[src/rtl/volume_meter_ctrl_if.sv]
// Sample strobe in, meter level/peak/clip out, between codec and bar display.
interface volume_meter_ctrl_if #(
  parameter int SAMPLE_W = 24
);
  logic                sample_valid;
  logic [SAMPLE_W-1:0] sample;
  logic [SAMPLE_W-1:0] level_out;
  logic [SAMPLE_W-1:0] peak_out;
  logic                clip_out;
  logic                level_valid;

  modport master (
    output sample_valid, sample,
    input  level_out, peak_out, clip_out, level_valid
  );

  modport slave (
    input  sample_valid, sample,
    output level_out, peak_out, clip_out, level_valid
  );
endinterface

[src/rtl/volume_meter_ctrl.sv]
// Windowed peak meter: per-window max magnitude, then fast attack / exponential
// decay of the level, a held peak and a clip flag, published once per window.
module volume_meter_ctrl #(
  parameter int SAMPLE_W     = 24,
  parameter int WINDOW       = 4800,
  parameter int HOLD_UPDATES = 25,
  parameter int DECAY_SHIFT  = 3
) (
  input  logic              clock,
  input  logic              resetn,
  input  logic              clear,
  volume_meter_ctrl_if.slave bus
);

  localparam int CNT_W  = (WINDOW > 2) ? $clog2(WINDOW) : 1;
  localparam int HOLD_W = $clog2(HOLD_UPDATES + 1) > 0 ? $clog2(HOLD_UPDATES + 1) : 1;
  localparam logic [SAMPLE_W-1:0] POS_FS = {1'b0, {(SAMPLE_W-1){1'b1}}};
  localparam logic [SAMPLE_W-1:0] NEG_FS = {1'b1, {(SAMPLE_W-1){1'b0}}};

  typedef enum logic [1:0] {IDLE, ACCUM, PUB} state_t;

  state_t              state_q, state_d;
  logic [SAMPLE_W-1:0] accMax_q, accMax_d;
  logic [CNT_W-1:0]    winCnt_q, winCnt_d;
  logic                accClip_q, accClip_d;
  logic [SAMPLE_W-1:0] winMax_q, winMax_d;
  logic                winClip_q, winClip_d;
  logic [SAMPLE_W-1:0] level_q, level_d;
  logic [SAMPLE_W-1:0] peak_q, peak_d;
  logic [HOLD_W-1:0]   hold_q, hold_d;
  logic                clip_q, clip_d;
  logic                levelValid_q, levelValid_d;

  logic [SAMPLE_W-1:0] mag;
  logic                fullScale;
  logic                winEnd;
  logic                pubFire;
  logic [SAMPLE_W-1:0] decStep;
  logic [SAMPLE_W-1:0] decayed;
  logic [SAMPLE_W-1:0] levelNew;

  // The most-negative sample has no positive twin, so it saturates.
  always_comb begin
    mag       = bus.sample;
    fullScale = (bus.sample == NEG_FS) || (bus.sample == POS_FS);
    if (bus.sample == NEG_FS) begin
      mag = POS_FS;
    end else if (bus.sample[SAMPLE_W-1]) begin
      mag = -bus.sample;
    end
    winEnd = bus.sample_valid && (winCnt_q == CNT_W'(WINDOW - 1));
  end

  always_ff @(posedge clock or negedge resetn) begin
    if (!resetn) begin
      state_q <= IDLE;
    end else begin
      state_q <= state_d;
    end
  end

  always_comb begin
    state_d = state_q;
    if (clear) begin
      state_d = IDLE;
    end else begin
      case (state_q)
        IDLE:    if (bus.sample_valid) state_d = ACCUM;
        ACCUM:   if (winEnd) state_d = PUB;
        PUB:     state_d = ACCUM;
        default: state_d = IDLE;
      endcase
    end
  end

  always_comb begin
    pubFire = (state_q == PUB);
  end

  // Decay is at least one LSB so a small nonzero level always reaches zero.
  always_comb begin
    decStep = level_q >> DECAY_SHIFT;
    if (decStep == '0 && level_q != '0) begin
      decStep = SAMPLE_W'(1);
    end
    decayed  = level_q - decStep;
    levelNew = (winMax_q >= level_q) ? winMax_q
             : ((decayed > winMax_q) ? decayed : winMax_q);
  end

  always_comb begin
    accMax_d     = accMax_q;
    winCnt_d     = winCnt_q;
    accClip_d    = accClip_q;
    winMax_d     = winMax_q;
    winClip_d    = winClip_q;
    level_d      = level_q;
    peak_d       = peak_q;
    hold_d       = hold_q;
    clip_d       = clip_q;
    levelValid_d = 1'b0;
    if (clear) begin
      accMax_d  = '0;
      winCnt_d  = '0;
      accClip_d = 1'b0;
      winMax_d  = '0;
      winClip_d = 1'b0;
      level_d   = '0;
      peak_d    = '0;
      hold_d    = '0;
      clip_d    = 1'b0;
    end else begin
      if (bus.sample_valid) begin
        if (winEnd) begin
          winMax_d  = (accMax_q > mag) ? accMax_q : mag;
          winClip_d = accClip_q | fullScale;
          accMax_d  = '0;
          accClip_d = 1'b0;
          winCnt_d  = '0;
        end else begin
          accMax_d  = (accMax_q > mag) ? accMax_q : mag;
          accClip_d = accClip_q | fullScale;
          winCnt_d  = winCnt_q + CNT_W'(1);
        end
      end
      if (pubFire) begin
        level_d      = levelNew;
        clip_d       = winClip_q;
        levelValid_d = 1'b1;
        if (winMax_q >= peak_q) begin
          peak_d = winMax_q;
          hold_d = HOLD_W'(HOLD_UPDATES);
        end else if (hold_q != '0) begin
          hold_d = hold_q - HOLD_W'(1);
        end else begin
          peak_d = levelNew;
        end
      end
    end
  end

  always_ff @(posedge clock or negedge resetn) begin
    if (!resetn) begin
      accMax_q     <= '0;
      winCnt_q     <= '0;
      accClip_q    <= 1'b0;
      winMax_q     <= '0;
      winClip_q    <= 1'b0;
      level_q      <= '0;
      peak_q       <= '0;
      hold_q       <= '0;
      clip_q       <= 1'b0;
      levelValid_q <= 1'b0;
    end else begin
      accMax_q     <= accMax_d;
      winCnt_q     <= winCnt_d;
      accClip_q    <= accClip_d;
      winMax_q     <= winMax_d;
      winClip_q    <= winClip_d;
      level_q      <= level_d;
      peak_q       <= peak_d;
      hold_q       <= hold_d;
      clip_q       <= clip_d;
      levelValid_q <= levelValid_d;
    end
  end

  assign bus.level_out   = level_q;
  assign bus.peak_out    = peak_q;
  assign bus.clip_out    = clip_q;
  assign bus.level_valid = levelValid_q;

endmodule
[src/flat_wrapper.sv]
// flat-port wrapper written by rule: the top's interface ports become plain ports
module volume_meter_ctrl_flat 
#(
  parameter int SAMPLE_W     = 24,
  parameter int WINDOW       = 4800,
  parameter int HOLD_UPDATES = 25,
  parameter int DECAY_SHIFT  = 3
)
  (clock, resetn, clear, bus_sample_valid, bus_sample, bus_level_out, bus_peak_out, bus_clip_out, bus_level_valid);
  volume_meter_ctrl_if #(.SAMPLE_W(SAMPLE_W)) bus_i ();
  input  logic clock;
  input  logic resetn;
  input  logic clear;
  input wire logic [$bits(bus_i.sample_valid)-1:0] bus_sample_valid;
  input wire logic [$bits(bus_i.sample)-1:0] bus_sample;
  output wire logic [$bits(bus_i.level_out)-1:0] bus_level_out;
  output wire logic [$bits(bus_i.peak_out)-1:0] bus_peak_out;
  output wire logic [$bits(bus_i.clip_out)-1:0] bus_clip_out;
  output wire logic [$bits(bus_i.level_valid)-1:0] bus_level_valid;
  assign bus_i.sample_valid = bus_sample_valid;
  assign bus_i.sample = bus_sample;
  assign bus_level_out = bus_i.level_out;
  assign bus_peak_out = bus_i.peak_out;
  assign bus_clip_out = bus_i.clip_out;
  assign bus_level_valid = bus_i.level_valid;
  volume_meter_ctrl #(.SAMPLE_W(SAMPLE_W), .WINDOW(WINDOW), .HOLD_UPDATES(HOLD_UPDATES), .DECAY_SHIFT(DECAY_SHIFT)) u_core (.clock(clock), .resetn(resetn), .clear(clear), .bus(bus_i));
endmodule
[config.mk]
export PLATFORM = ihp-sg13g2
export DESIGN_NAME = volume_meter_ctrl_flat
export DESIGN_NICKNAME = d
export VERILOG_FILES = /design/src/rtl/volume_meter_ctrl_if.sv /design/src/rtl/volume_meter_ctrl.sv /design/src/flat_wrapper.sv
export SDC_FILE = /design/constraint.sdc
export NUM_CORES = 1
export LEC_CHECK = 0
export ABC_CLOCK_PERIOD_IN_PS = 8150
export BUFFER_PORTS_ARGS = -buffer_cell sg13g2_buf_1
export CAP_MARGIN = 20
export CORE_MARGIN = 17
export CORE_UTILIZATION = 45
export CTS_CLUSTER_SIZE = 4
export DETAILED_ROUTE_END_ITERATION = 8
export GPL_ROUTABILITY_DRIVEN = 0
export GPL_TIMING_DRIVEN = 0
export PLACE_DENSITY = 0.63
export SYNTH_ARGS = -nofsm -noshare
export SYNTH_HDL_FRONTEND = slang
export SYNTH_SLANG_ARGS = --single-unit
[constraint.sdc]
create_clock -name clock -period 8.15 [get_ports clock]
set_input_delay 0.4075 -clock clock [delete_from_list [all_inputs] [get_ports clock]]
set_output_delay 0.4075 -clock clock [all_outputs]
set_load 0.05 [all_outputs]
==> results.toml <==
[cts]
cts_resized = 0
clockBufferDepth = 3
clk_pin_slew_ps = 30
h-tree-depth = 5
cts.sink_count = 120
cts_tree = "built"
clock_latency_ps = 370
cts_root_buf = "buf_8"
cts_setup_buffers = 0
numCtsBuffers = 49
hold_buffers = 0

[global_routing]
grt_max_degree = 17
track_usage_pct = 11.4
antenna_found_initial = 0
grt_pass1_vias = 11499
grt_pass1_wl_um = 78600
overflow = 0

[critical_path]
critPathBufInv = 12
path_class = "flip-flop to flip-flop"
critPathSlowestCell = "buf_1"
r2r_slack_ps = 3530
slowest_delay_ps = 310
cpMostUsedCell = "a221oi_1"
required_ps = 8400
cp_max_fo = 8
cp-start-kind = "flip-flop"
cp-end-kind = "flip-flop"
path_delay_family = "buffers and inverters"
cp.arrival_ps = 4870

[synth]
ys_seq_area_share_pct = 30.0
ys_seq_elements = 120
syn_inst = 1530
synth_area_um2 = 19600
yosys_warnings = 1
synth_fp_nets = 1558
yosysUniqueCellTypes = 37
avgSynthCellArea_um2 = 12.8

[routing]
drtIter0Drc = 1001
metal2_length_um = 25000
firstDrtPassIters = 5
route.vias.total = 11936
finalWirelength_um = 51500
wire_per_inst_um = 29.5
wl_metal4_um = 4250
viasPerCell = 6.84
drtAntennaViolNets = 0
wl_metal3_um = 22300
drc_errors = 0

[placement]
hpwl_um = 40600
port_buffers = 65

[power_and_ir_drop]
p_total_mw = 1.76
power.density_nw_per_um2 = 78.9
vdd_drop_max_v = 0.00122
static-leakage-power_nw = 1370

[status]
violations = "max-fanout violations"
outcome = "finished, violations left"

[final_layout]
nFillCells = 2543
final_common_cell = "buf_1"
finalNetCount = 1768
final_layout_size_suffix_gt1_share_pct = 5.67
final_cell_mix = "buf_1 (265), nor2_1 (179), o21ai_1 (146), nand2_1 (139), dfrbpq_1 (120)"
diodes = 0
syn_to_final_growth_pct = 13.8

[die]
tap_cells = 0
die_w_um = 243
start_util_pct = 46.1
dieArea_um2 = 58900
die_height_um = 243
rows = 54
pin_count = 78
core_um2 = 42500

[timing]
maxSlewViolCount = 0
drv_fanout = 1
setup_viol = 0
post-route-period-util_pct = 56.7
worst_pin_slew_ps = 455
period_needed_ps = 4620
fin_worst_skew_ps = 9.40
slew_headroom_pct = 81.8
clock.fmax_mhz = 217
rsz0062_at_grt = "no"
finalSetupTns_ps = 0
hold_viol_final = 0

[run]
cap_viol_max_count = 0

[min_path]
hp-class = "primary input to flip-flop"
==> synth_stat cells <==
master	number	area share [%]
nor4_1	31	1.7
nor3_1	70	3.2
a21o_1	39	2.5
a21oi_1	79	3.7
inv_1	83	2.3
a221oi_1	37	2.7
nand3b_1	22	1.4
buf_2	22	1.0
o21ai_1	146	6.8
nor3_2	2	0.17
and3_1	14	0.91
and4_1	7	0.52
nand2_1	139	5.1
a21oi_2	2	0.15
nand4_1	30	1.7
nor2b_2	2	0.13
inv_2	1	0.037
xnor2_1	46	3.4
buf_1	106	3.9
and2_1	36	1.7
or3_1	5	0.32
buf_4	8	0.59
a22oi_1	50	2.8
nand3_1	51	2.4
nand2b_1	52	2.4
xor2_1	19	1.4
nor2_2	1	0.056
nor2_1	179	6.6
nor4_2	3	0.33
or4_1	10	0.74
buf_8	5	0.60
nand2b_2	2	0.15
dfrbpq_1	120	30
or2_1	23	1.1
mux2_1	66	6.1
buf_16	2	0.46
nor2b_1	20	0.93
==> flip-flops by register name, summed over array words and instances, names as in the netlist, 2 cells and up <==
name                  flops
u_core.accMax_q          24
u_core.bus.level_out     24
u_core.bus.peak_out      24
u_core.winMax_q          24
u_core.winCnt_q          13
u_core.hold_q             5
u_core.state_q            2
==> power by group <==
part	switching [mW]	internal, mW	total (mW)
clock	0.257	0.584	0.843
combinational	0.0645	0.0387	0.103
sequential	0.00579	0.809	0.815
total	0.328	1.43	1.76
==> layout make-up <==
cell class                      instances  area (µm²)  share of cell area [%]
Clock inverter                          8        43.5                   0.195
Sequential cell                       120        5880                    26.4
Clock buffer                           49        1500                    6.74
Buffer                                143        1290                    5.80
Inverter                               84         459                    2.06
Multi-Input combinational cell       1183       12000                    53.7
Timing Repair Buffer                  159        1150                    5.17
==> routing by layer <==
layer | track usage [%] | vias to the layer above | part of all wire [%]
Metal1 | - | 5836 | -
Metal2 | 28.3 | 5530 | 48
Metal3 | 17.4 | 564 | 43
Metal4 | 1.18 | 6 | 8.2
Metal5 | 0 | - | 0.068
==> tightest hold or removal path, stage by stage <==
cell and delay (ps):
buf_1 70, xnor2_1 70, nor2_1 30
==> path summary, 6_finish.rpt <==
kind	from	end	cells past startpoint
setup / recovery	u_core.bus.level_out[0]	u_core.bus.level_out[7]	27
hold / removal	bus_sample_valid	u_core.winCnt_q[0]	3
setup reg to reg	u_core.bus.level_out[0]	u_core.bus.level_out[7]	27
hold reg to reg	u_core.winCnt_q[5]	u_core.winCnt_q[5]	2
max in group asynchronous	resetn	u_core.hold_q[2]	5
min in group asynchronous	resetn	u_core.winCnt_q[9]	3
==> metrics by stage <==
| stage | utilization (%) | setup slack [ps] | instance area, µm² | std cells | hold slack (ps) |
|---|---|---|---|---|---|
| final | 52.5 | 3530 | 22300 | 1746 | 249 |
| after global routing | 52.5 | 3270 | 22300 | 1746 | 233 |
| after CTS | 52.5 | 3610 | 22300 | 1746 | 220 |
| after detailed placement | 48.8 | 3640 | 20800 | 1689 | 284 |
| after global placement | 47.2 | 4340 | 20100 | 1595 | 285 |
| after floorplan | - | 4880 | 19600 | 1530 | 265 |
==> logic make-up after synthesis <==
group           count (synthesis)  synth area share [%]
compound gates                353                  18.6
mux                            66                  6.11
simple gates                  699                  31.6
buf+inv                       227                  8.94
xor+xnor                       65                  4.81
flops                         120                  30.0
No activity file was read; power rests on OpenSTA's default activity.
